$ cat src/rtl/neuron_mac.sv
// Per-neuron multiply-accumulate stage: streams activations against the weight
// memory, accumulates one vector, adds bias and emits a saturated Qm.f result.
module neuron_mac #(
  parameter int numWeight    = 3,
  parameter int addressWidth = 10,
  parameter int dataWidth    = 16,
  parameter int fracBits     = 8
) (
  input  logic                    clk,
  input  logic                    rst_n,
  input  logic [dataWidth-1:0]    in_data,
  input  logic                    in_valid,
  input  logic [dataWidth-1:0]    bias,
  output logic                    w_ren,
  output logic [addressWidth-1:0] w_radd,
  input  logic [dataWidth-1:0]    w_data,
  output logic [dataWidth-1:0]    out_data,
  output logic                    out_valid,
  output logic                    out_ovf
);

  localparam int pw = 2 * dataWidth;

  localparam logic [pw-1:0]        pmax = {1'b0, {(pw-1){1'b1}}};
  localparam logic [pw-1:0]        pmin = {1'b1, {(pw-1){1'b0}}};
  localparam logic [dataWidth-1:0] dmax = {1'b0, {(dataWidth-1){1'b1}}};
  localparam logic [dataWidth-1:0] dmin = {1'b1, {(dataWidth-1){1'b0}}};

  logic [addressWidth-1:0] count;
  logic                    last_in;

  logic [dataWidth-1:0] in_d;
  logic                 v1, l1;
  logic [pw-1:0]        prod_r;
  logic                 v2, l2;
  logic [pw-1:0]        acc;
  logic                 acc_ovf;
  logic [pw-1:0]        sum_r;
  logic                 sum_v, sum_ovf;

  logic [pw-1:0] in_ext, w_ext, mult;
  logic [pw:0]   acc_sum;
  logic          acc_clip;
  logic [pw-1:0] acc_sat;
  logic [pw:0]   bias_sh, res_sum;
  logic          res_clip;
  logic [pw-1:0] res, shifted;
  logic          out_clip;
  logic [dataWidth-1:0] out_sat;

  assign last_in = (count == addressWidth'(numWeight - 1));
  assign w_ren   = in_valid;
  assign w_radd  = count;

  // Both factors are sign-extended to the product width, so the low half of
  // the multiply is the exact signed product.
  assign in_ext = {{dataWidth{in_d[dataWidth-1]}}, in_d};
  assign w_ext  = {{dataWidth{w_data[dataWidth-1]}}, w_data};
  assign mult   = in_ext * w_ext;

  // One guard bit on every add: overflow shows up as the top two bits differing.
  assign acc_sum  = {acc[pw-1], acc} + {prod_r[pw-1], prod_r};
  assign acc_clip = acc_sum[pw] != acc_sum[pw-1];
  assign acc_sat  = acc_clip ? (acc_sum[pw] ? pmin : pmax) : acc_sum[pw-1:0];

  assign bias_sh  = {{(pw+1-dataWidth){bias[dataWidth-1]}}, bias} << fracBits;
  assign res_sum  = {sum_r[pw-1], sum_r} + bias_sh;
  assign res_clip = res_sum[pw] != res_sum[pw-1];
  assign res      = res_clip ? (res_sum[pw] ? pmin : pmax) : res_sum[pw-1:0];

  // Arithmetic shift truncates toward -inf; the result fits only if every bit
  // above the output sign bit is a copy of it.
  assign shifted  = $signed(res) >>> fracBits;
  assign out_clip = !((&shifted[pw-1:dataWidth-1]) || !(|shifted[pw-1:dataWidth-1]));
  assign out_sat  = out_clip ? (shifted[pw-1] ? dmin : dmax) : shifted[dataWidth-1:0];

  always_ff @(posedge clk or negedge rst_n) begin
    if (!rst_n) begin
      count <= '0;
    end else if (in_valid) begin
      count <= last_in ? '0 : count + 1'b1;
    end
  end

  always_ff @(posedge clk or negedge rst_n) begin
    if (!rst_n) begin
      in_d   <= '0;
      v1     <= 1'b0;
      l1     <= 1'b0;
      prod_r <= '0;
      v2     <= 1'b0;
      l2     <= 1'b0;
    end else begin
      v1 <= in_valid;
      l1 <= in_valid && last_in;
      if (in_valid) begin
        in_d <= in_data;
      end
      v2 <= v1;
      l2 <= l1;
      if (v1) begin
        prod_r <= mult;
      end
    end
  end

  // The last element hands the finished sum and its sticky overflow onward and
  // restarts the accumulator, so consecutive vectors need no bubble.
  always_ff @(posedge clk or negedge rst_n) begin
    if (!rst_n) begin
      acc     <= '0;
      acc_ovf <= 1'b0;
      sum_r   <= '0;
      sum_v   <= 1'b0;
      sum_ovf <= 1'b0;
    end else begin
      sum_v <= v2 && l2;
      if (v2) begin
        if (l2) begin
          sum_r   <= acc_sat;
          sum_ovf <= acc_ovf | acc_clip;
          acc     <= '0;
          acc_ovf <= 1'b0;
        end else begin
          acc     <= acc_sat;
          acc_ovf <= acc_ovf | acc_clip;
        end
      end
    end
  end

  always_ff @(posedge clk or negedge rst_n) begin
    if (!rst_n) begin
      out_data  <= '0;
      out_valid <= 1'b0;
      out_ovf   <= 1'b0;
    end else begin
      out_valid <= sum_v;
      if (sum_v) begin
        out_data <= out_sat;
        out_ovf  <= sum_ovf | res_clip | out_clip;
      end
    end
  end

endmodule

$ cat config.mk
export PLATFORM = ihp-sg13g2
export DESIGN_NAME = neuron_mac
export DESIGN_NICKNAME = d
export VERILOG_FILES = /design/src/rtl/neuron_mac.sv
export SDC_FILE = /design/constraint.sdc
export NUM_CORES = 1
export LEC_CHECK = 0
export ABC_AREA = 1
export BUFFER_PORTS_ARGS = -buffer_cell sg13g2_buf_2
export CAP_MARGIN = 20
export CORE_ASPECT_RATIO = 1.25
export CORE_MARGIN = 18
export CORE_UTILIZATION = 30
export CTS_CLUSTER_DIAMETER = 50
export DETAILED_ROUTE_END_ITERATION = 10
export SLEW_MARGIN = 0
export SYNTH_ARGS = -nofsm -noshare
export SYNTH_HDL_FRONTEND = slang
export SYNTH_SLANG_ARGS = --single-unit
$ cat constraint.sdc
create_clock -name clk -period 3.6 [get_ports clk]
set_clock_uncertainty 0.1 [all_clocks]
set_input_delay 0.18 -clock clk [delete_from_list [all_inputs] [get_ports clk]]
set_output_delay 0.18 -clock clk [all_outputs]
set_load 0.005 [all_outputs]
Word level (Yosys, flattened, before mapping)
Cells that the tools add are included.
{ "totals": {"ff_bits": 147, "out_inout_bits": 29, "in_bits": 51} }
{ "classes": {"reduce_logical": 8, "bitwise_logic": 3, "n_mul": 1, "n_addsub": 3, "n_eq_ne": 3, "muxes": 9} }
{ "op_table": {"columns": ["operator", "n"], "rows": [
  ["two-way mux 32 bit", 5],
  ["adder 32 x 24 -> 33 bit", 1],
  ["adder 32 x 32 -> 33 bit", 1],
  ["multiplier 16 x 16 -> 32 bit", 1],
  ["two-way mux 16 bit", 2],
  ["adder 10 x 1 -> 10 bit, second input constant", 1],
  ["equality test 10 x 2 -> 1 bit, second input constant", 1],
  ["two-way mux 10 bit", 1],
  ["AND reduction 9 bit", 1],
  ["OR reduction 9 bit", 1],
  ["OR 1 bit", 3],
  ["logical AND 1 bit", 2],
  ["zero test 1 bit", 2],
  ["inequality test 1 bit", 2],
  ["AND reduction 2 bit", 1],
  ["logical OR 1 bit", 1],
  ["two-way mux 1 bit", 1]
]} }

Depth between registers and ports, before layout
Gate-level depths: netlist of run 1.
{ "logic_depth": {"depth_word": 8, "ltp_mapped": 48, "depth_no_buf": 46} }

Worst setup path before layout of run 1
Ideal clock, no wire load.
{ "synth_path": {"kind": "flip-flop to flip-flop", "start": "register in_d[2]", "end": "register prod_r[31]", "setup_slack_ps": 179, "t_required_ps": 3375, "arrival_ps": 3196, "stages_incl_launch_ff": 36, "cell_sequence": "dfrbpq_1 buf_16 buf_8 nand2_1 xnor2_1 a21oi_1 xnor2_1 xor2_1 xor2_1 xor2_1 xor2_1 xnor2_1 xor2_1 xnor2_1 xor2_1 xor2_1 nor2_2 nand2b_2 nor2_1 nand2_2 nand2_2 nand2_2 nand2_2 nand2_2 nand2_2 nand4_1 nand2_2 nand3_1 nand2_2 nand2_2 nand2_2 nand2_2 nand2_1 nand2_2 nand2_2 a21oi_2"} }
{ "synth_between": {"elab_chain_cells": 1} }
{ "synth_rtl": {"columns": ["element", "line", "text"], "rows": [
  ["start: declaration", "32", "logic [dataWidth-1:0] in_d;"],
  ["start signal: assignment", "97", "in_d <= in_data;"],
  ["multiplier 16 x 16 -> 32 bit", "59", "assign mult = in_ext * w_ext;"],
  ["end signal: assignment", "102", "prod_r <= mult;"],
  ["end: declaration", "34", "logic [pw-1:0] prod_r;"]
]} }
Every way passes these cells.
A chain may end at the register's enable or synchronous reset.

Worst setup path in the final report of run 1
{ "layout_path": {"start": "register in_d[5]", "end": "register prod_r[14]"} }
The elaborated chain is that of the path after synthesis.

==> flow_summary.json, run 1 <==
{
  "status": "finished with violations",
  "violations": "max-fanout violations, negative setup slack",
  "place_ws_ps": -145,
  "fill_cells": 7509,
  "cts_tree": "built",
  "numCtsBuffers": 49,
  "routed_wl_um": 67500,
  "h-tree-depth": 5,
  "setup_tns_ps": -987,
  "dieArea_mm2": 0.141,
  "period_minus_slack_ps": 3830,
  "coreArea_mm2": 0.114,
  "die_h_um": 415,
  "rows": 100,
  "routabilityCongestion": 0.476,
  "numPortBuffers": 79,
  "vias": 18849,
  "grt_overflow_total": 0,
  "grt_pass1_wl_um": 105000,
  "cp.required_ps": 3670,
  "wl_metal3_um": 27100,
  "yosysWarnings": 1,
  "synthFlopType": "dfrbpq_1",
  "cp.arrival_ps": 3900,
  "drc_errors": 0,
  "postSynthCellCount": 2960,
  "drt_iter0_markers": 669,
  "io_pins": 80,
  "start_util_pct": 30.1,
  "seq_area_frac_synth_pct": 19.7,
  "metal4_length_um": 2420,
  "cts.sinks": 139,
  "die_x_um": 339,
  "grt_max_degree": 17,
  "drt_pass1_iterations": 4,
  "setup_slack_ps": -225,
  "clk_pin_slew_ps": 20,
  "hold_viol_final": 0,
  "critPathSlowestCell": "dfrbpq_2",
  "fin_nets": 3744,
  "wl_per_cell_um": 18.2,
  "maxCapViolations": 0,
  "insertedDiodeCount": 0,
  "antenna_found_initial": 0,
  "taps": 0,
  "cp-start-kind": "flip-flop",
  "syn_area_per_cell_um2": 11.7,
  "max_slew_margin_pct": 80.3,
  "synth_area_leaders": "dfrbpq_1, nand2_1, xnor2_1",
  "area_delta_synth_final_pct": 25.0,
  "slew_violations": 0,
  "dp_hpwl_um": 53800,
  "post-route-period-util_pct": 106,
  "grt_pass1_vias": 18178,
  "grt_use_total_pct": 6.01,
  "viasPerCell": 5.09,
  "clock_path_buffers": 3,
  "syn-cell-area_mm2": 0.0345,
  "yosys.cell_types.count": 37,
  "insertion_delay_ps": 300,
  "finalCoreUtilization_pct": 37.6,
  "root_buffer": "buf_16",
  "rsz0062_at_grt": "yes",
  "ant_nets": 0,
  "crit_top_cell": "buf_1",
  "crit_fanout": 8,
  "synth_top_area_share_pct": 19.7,
  "metal2Wirelength_um": 38000,
  "synth-seq-cells": 139,
  "worst_slew_pin_slew_ps": 494,
  "endpoint_kind": "flip-flop",
  "setup-violations-final": 8,
  "max_stage_delay_ps": 200,
  "yosysTopAreaCell": "dfrbpq_1",
  "drv_fanout": 1,
  "hp-class": "input port to flip-flop",
  "drive_above_1_share_pct": 15.4,
  "synth_nets": 3011,
  "fmax_mhz": 261,
  "worstSetupPathType": "flip-flop to flip-flop"
}
flip-flops by register name, indices dropped and copies added (netlist names):
name / flops
acc: 32
acc_ovf: 1
in_d: 16
l1: 1
l2: 1
out_data: 16
out_ovf: 1
out_valid: 1
prod_r: 32
sum_ovf: 1
sum_r: 24
sum_v: 1
v1: 1
v2: 1
w_radd: 10
per-stage QoR:
step           hold slack [ps]  area, µm²  std cells
3_3_place_gp               128      37900       3434
3_5_place_dp               128      37900       3434
6_report                  53.7      43100       3702
4_1_cts                   10.1      41000       3572
2_1_floorplan             83.6      34500       2960
5_1_grt                   36.9      43100       3702
routing by layer:
metal / GRT usage (%) / part of all wire, % / vias to the layer above
Metal4: 0.136 / 3.6 / 0
Metal3: 9.39 / 40 / 333
Metal5: 0 / 0 / -
Metal1: - / - / 10739
Metal2: 15.2 / 56 / 7777
worst max-delay path: cells and delay by family (launching register included):
family                 cells  cell delay, ps
AO/OA/AOI/OAI              3             240
AND/OR/NAND/NOR            6             390
flip-flops                 1             200
buffers and inverters     25            1800
XOR/XNOR                   7             980
area by class of cell:
cell class,instances,area (µm²),area share [%]
clock buffer,49,2220,5.16
timing repair buffer,820,7470,17.3
inverter,256,1450,3.37
sequential,139,6830,15.8
multi-input combinational,2427,25100,58.1
clock inverter,11,59.9,0.139
cell usage after synthesis (20+ instances only):
| master | count |
|---|---|
| nor3_1 | 20 |
| buf_2 | 38 |
| buf_4 | 30 |
| nand2b_1 | 71 |
| buf_8 | 31 |
| dfrbpq_1 | 139 |
| inv_1 | 247 |
| and2_1 | 75 |
| nor2_1 | 251 |
| xor2_1 | 282 |
| nand2_2 | 57 |
| a21o_1 | 73 |
| xnor2_1 | 321 |
| nand3_1 | 92 |
| buf_1 | 32 |
| o21ai_1 | 87 |
| a21oi_1 | 184 |
| nand2_1 | 751 |
| nor2b_1 | 70 |
final timing paths:
| path | start | to | slack [ps] | cells after the start |
|---|---|---|---|---|
| worst max-delay path | in_d[5] | prod_r[14] | -230 | 41 |
| worst min-delay path | in_valid | w_radd[0] | 50 | 3 |
| worst max register to register | in_d[5] | prod_r[14] | -230 | 41 |
| worst min register to register | l1 | l2 | 120 | 0 |
| max in group asynchronous | rst_n | sum_r[11] | 2450 | 5 |
| min in group asynchronous | rst_n | w_radd[5] | 80 | 1 |
cells by family after synthesis:
family,share of synthesized area [%]
multiplexers,0.737
AND/OR/NAND/NOR,33.3
XOR/XNOR,25.4
flip-flops,19.7
AO/OA/AOI/OAI,10.8
buffers and inverters,10.0
what timing repair did:
item	in CTS	in global routing
setup endpoints to repair	4	91
setup buffers	61	139
gates resized for setup	25	262
hold endpoints to repair	17	0
hold buffers	17	0
pin swaps	42	146
cells in the final DEF, fill, tap and decap left out, types with 2 or more instances in the layout:
cell type / n
nand2_1: 569
buf_4: 10
nor2b_1: 66
nor2_2: 17
nand4_1: 9
a22oi_1: 14
a21oi_1: 162
dfrbpq_1: 127
nor2b_2: 6
nand3b_1: 10
inv_1: 249
nand2b_2: 11
mux2_1: 14
nor2_1: 239
o21ai_1: 87
nand2_2: 239
or2_2: 2
or2_1: 10
nor3_1: 20
buf_16: 57
buf_8: 48
a21oi_2: 34
xor2_1: 282
inv_4: 4
xnor2_1: 321
nand3_1: 92
dlygate4sd3_1: 17
inv_2: 13
dfrbpq_2: 12
nand2b_1: 71
a21o_1: 73
buf_2: 114
and2_1: 75
buf_1: 623
Power of run 1 is not shown: default switching activity piles up to over one toggle a cycle in this logic, so the estimate is an artifact.
==> run 2: changes to the inputs <==
==> constraint.sdc (replaced) <==
create_clock -name clk -period 3.6 [get_ports clk]
set_clock_uncertainty 0.1 [all_clocks]
set_input_delay 0.72 -clock clk [delete_from_list [all_inputs] [get_ports clk]]
set_output_delay 0.72 -clock clk [all_outputs]
set_load 0.005 [all_outputs]
==> run 2 against run 1 <==
  * The flow still finishes with violations (max-fanout violations, negative setup slack)
  * Worst setup slack got worse by 32 ps
  * Final area rose by 6.9%
  * Fmax fell by 0.83%
  * Hold slack improved by 37 ps
  * Routed wire length rose by 2.0%
  * Cell count rose by 10%
  * Sequential share of layout area fell by 1.1 points
  * Sequential cell count did not move
  * Count of clock-buffer cells in the layout did not move
  * Via count rose by 6.0%
  * Die area did not move
==> flow_summary.json, run 2 (same netlist as run 1, synthesis figures left out) <==
{
  "status": "finished with violations",
  "violations": "max-fanout violations, negative setup slack",
  "holdWs_ps": 90.5,
  "worst_slew_pin_slew_ps": 432,
  "r2r-start": "in_d[4]",
  "drv_fanout": 1,
  "final_cell_mix": "buf_1, nand2_1, xnor2_1",
  "drc_errors": 0,
  "dp_hpwl_um": 56700,
  "cts.sinks": 139,
  "numPortBuffers": 79,
  "setup-violations-final": 12,
  "whs_path_depth": 0,
  "area_delta_synth_final_pct": 33.6,
  "rr_worst_depth": 36,
  "hp-class": "flip-flop to flip-flop",
  "clk_pin_slew_ps": 20,
  "ant_nets": 0,
  "h-tree-depth": 5,
  "rows": 100,
  "rr_endpoint": "prod_r[15]",
  "cp.required_ps": 3660,
  "drt_iter0_markers": 787,
  "setup_slack_ps": -258,
  "slew_violations": 0,
  "hold_end": "l2",
  "insertedDiodeCount": 0,
  "rsz0062_at_grt": "yes",
  "post-route-period-util_pct": 107,
  "coreArea_mm2": 0.114,
  "worstSetupPathType": "input port to flip-flop",
  "die_x_um": 339,
  "fin_nets": 4124,
  "clock_path_buffers": 3,
  "die_h_um": 415,
  "grt_use_total_pct": 6.33,
  "root_buffer": "buf_16",
  "gr-usage-metal2_pct": 16.6,
  "endpoint_kind": "flip-flop",
  "fmax_mhz": 259,
  "numCtsBuffers": 49,
  "wl_per_cell_um": 16.9,
  "hold_viol_final": 0,
  "fill_cells": 7475,
  "crit_fanout": 8,
  "final_common_cell": "buf_1",
  "insertion_delay_ps": 310,
  "r2r_setup_slack_ps": -120,
  "cp.arrival_ps": 3910,
  "io_pins": 80,
  "holdBufCountCts": 0,
  "antenna_found_initial": 0,
  "drt_pass1_iterations": 5,
  "cp-start-kind": "input port",
  "dp_cells": 3853,
  "grt_max_degree": 17,
  "use_metal3_pct": 9.50,
  "critPathSlowestCell": "xor2_1",
  "max_slew_margin_pct": 82.8,
  "period_minus_slack_ps": 3860,
  "grt.busiest_layer": "Metal2",
  "hp-start": "l1",
  "crit_top_cell": "nand2_2",
  "vias": 19977,
  "routabilityCongestion": 0.473,
  "maxCapViolations": 0,
  "viasPerCell": 4.89,
  "dieArea_mm2": 0.141,
  "top_regs": "acc x32, prod_r x32, sum_r x24",
  "drive_above_1_share_pct": 14.6,
  "max_stage_delay_ps": 170,
  "routed_wl_um": 68900,
  "metal4_usage_pct": 0,
  "cts_tree": "built",
  "taps": 0,
  "grt_overflow_total": 0,
  "instances_no_fill": 4082,
  "grt_pass1_vias": 19257,
  "start_util_pct": 30.1,
  "grt_pass1_wl_um": 112000
}
==> run 2: cell types whose count changed in the layout (fill, tap and decap cells not counted), moves of 5 or more <==
cell           delta
a21oi_1           -7
dlygate4sd3_1    -17
buf_16            +5
a21oi_2           +7
nand2_1          -16
buf_4            +11
nand2_2          +16
buf_1           +382
dfrbpq_2         -12
dfrbpq_1         +12
==> run 2: worst max path at each step <==
| stage | startpoint | end | slack [ps] | depth (start not counted) |
|---|---|---|---|---|
| after floorplan | w_data[5] | prod_r[31] | -240 | 35 |
| final | w_data[15] | prod_r[30] | -260 | 33 |
| after detailed placement | w_data[5] | prod_r[30] | -680 | 31 |
| after CTS | w_data[15] | prod_r[30] | -200 | 32 |
| after global placement | w_data[5] | prod_r[31] | -580 | 34 |
| after global routing | w_data[15] | prod_r[30] | -540 | 32 |
==> run 2: per-layer routing <==
layer   routed length [µm]  up-vias
Metal1                   -    11492
Metal2               40700     8240
Metal3               26800      245
Metal4                1440        0
Metal5                   0        -
==> run 2: what timing repair did <==
action	4_1_cts	5_1_grt
resized for setup	93	214
hold endpoints to repair	0	0
pin swaps	133	128
setup endpoints to repair	29	90
setup buffers	119	63
==> run 2: final cells by class <==
class	count	area [µm²]	area share (%)
clock buffer	49	2220	4.82
clock inverter	11	59.9	0.130
inverter	256	1480	3.20
multi-input combinational	2427	25200	54.6
sequential	139	6810	14.8
timing repair buffer	1200	10300	22.5
==> run 2: worst max-delay path, delay by kind of cell <==
family,cells,cell delay [ps]
compound gates,2,220
buf+inv,4,260
xor+xnor,12,1810
simple gates,15,930
==> run 2: metrics by stage <==
stage          instance area [µm²]  TNS, ps  worst slack [ps]  utilization, %
6_report                     46100    -1870              -258            40.2
5_1_grt                      46100   -17450              -543            40.2
3_5_place_dp                 40900   -11690              -685            35.7
3_3_place_gp                 40900    -9400              -584            35.7
2_1_floorplan                34800    -2660              -244               -
4_1_cts                      44600     -878              -201            38.9
Power of run 2 is left out for the same reason.
==> run 3: changes to the inputs <==
MAX_ROUTING_LAYER = Metal4   (was default)
PLACE_DENSITY_LB_ADDON = 0.1   (was default)
==> run 3 against run 2 <==
  * The flow still finishes with violations (max-fanout violations, negative setup slack)
  * Hold slack improved by 6.4 ps
  * Cell count rose by 2.4%
  * Via count rose by 3.2%
  * Worst setup slack got worse by 100 ps
  * Sequential cell count did not move
  * Critical endpoint unchanged
==> flow_summary.json, run 3 (same netlist as run 1, synthesis figures left out) <==
{
  "period_minus_slack_ps": 3960,
  "crit_fanout": 8,
  "routabilityCongestion": 0.594,
  "numCtsBuffers": 49,
  "grt_pass1_vias": 21099,
  "hp-class": "flip-flop to flip-flop",
  "top_regs": "acc x32, prod_r x32, sum_r x24",
  "cts_tree": "built",
  "clk_pin_slew_ps": 20,
  "taps": 0,
  "post-route-period-util_pct": 110,
  "whs_path_depth": 0,
  "drc_errors": 0,
  "wl_per_cell_um": 19.0,
  "routed_wl_um": 79300,
  "clock_path_buffers": 3,
  "worst_slew_pin_slew_ps": 547,
  "io_pins": 80,
  "hold_viol_final": 0,
  "multiInputGateArea_mm2": 0.0252,
  "grt_overflow_total": 0,
  "h-tree-depth": 5,
  "slew_violations": 0,
  "final_cell_mix": "buf_1, nand2_1, xnor2_1",
  "die_h_um": 415,
  "crit_top_cell": "nand2_2",
  "max_stage_delay_ps": 180,
  "grt_use_total_pct": 10.3,
  "setup-violations-final": 33,
  "rows": 100,
  "cp-start-kind": "input port",
  "vias": 20618,
  "dieArea_mm2": 0.141,
  "drt_iter0_markers": 712,
  "insertedDiodeCount": 0,
  "ant_nets": 0,
  "fill_cells": 7604,
  "status": "finished with violations",
  "start_util_pct": 30.1,
  "regArea_mm2": 0.00681,
  "cts.sinks": 139,
  "fmax_mhz": 252,
  "drv_fanout": 1,
  "root_buffer": "buf_16",
  "grt_max_degree": 17,
  "fin_nets": 4220,
  "rsz0062_at_grt": "yes",
  "drive_above_1_share_pct": 15.0,
  "cp.arrival_ps": 4030,
  "maxCapViolations": 0,
  "die_x_um": 339,
  "max_slew_margin_pct": 78.2,
  "finalCoreUtilization_pct": 41.0,
  "numPortBuffers": 79,
  "rr_worst_depth": 50,
  "setup_slack_ps": -362,
  "endpoint_kind": "flip-flop",
  "coreArea_mm2": 0.114,
  "grt_pass1_wl_um": 129000,
  "violations": "max-fanout violations, negative setup slack",
  "worstSetupPathType": "input port to flip-flop",
  "drt_pass1_iterations": 4,
  "cp.required_ps": 3670,
  "antenna_found_initial": 0,
  "final_common_cell": "buf_1",
  "dp_hpwl_um": 65700,
  "viasPerCell": 4.93,
  "critPathSlowestCell": "xor2_1",
  "insertion_delay_ps": 310,
  "area_delta_synth_final_pct": 36.2
}
## run 3: cell types whose count changed in the layout (fill, tap and decap cells not counted), moves of 7 or more
cell	delta
inv_2	+7
inv_1	-7
buf_2	+10
buf_1	+84
## run 3: area by class of cell
cell class | instances | area share (%)
clock buffer | 49 | 4.73
multi-input combinational | 2427 | 53.6
inverter | 256 | 3.12
timing repair buffer | 1296 | 23.9
sequential | 139 | 14.5
clock inverter | 11 | 0.127
## run 3: path summary, 6_finish.rpt
kind | from | endpoint | slack (ps)
min in group asynchronous | rst_n | sum_r[10] | 680
max | w_data[15] | prod_r[30] | -360
min | l1 | l2 | 100
max reg2reg | prod_r[1] | acc[3] | -220
min reg2reg | l1 | l2 | 100
max in group asynchronous | rst_n | sum_r[26] | 1880
## run 3: worst max-delay path: cells and delay by family
kind	cells	cell delay [ps]
xor+xnor	9	1270
simple gates	16	1030
compound gates	4	470
buf+inv	7	510
## run 3: repair_timing
| action | in CTS | in global routing |
|---|---|---|
| setup endpoints to repair | 79 | 93 |
| setup buffers | 212 | 65 |
| gates resized for setup | 85 | 259 |
| pin swaps | 90 | 146 |
| hold buffers | 0 | 0 |
| hold endpoints to repair | 0 | 0 |
## run 3: metal layers
layer   up-vias  wire (µm)  GRT usage [%]
Metal5        -          0              -
Metal4        0       1970          0.374
Metal3      249      32700           11.5
Metal2     8692      44600           18.9
Metal1    11677          -              -
## run 3: per-stage QoR
step	cells	setup WS [ps]	hold slack, ps	TNS [ps]	instance area (µm²)
4_1_cts	4154	-290	97.4	-2280	45500
5_1_grt	4178	-693	102	-33710	47000
6_report	4178	-362	96.9	-3600	47000
2_1_floorplan	2960	-244	83.6	-2660	34800
3_3_place_gp	3890	-720	87.2	-14660	41200
3_5_place_dp	3890	-779	91.7	-21180	41200
Power of run 3 is left out for the same reason.
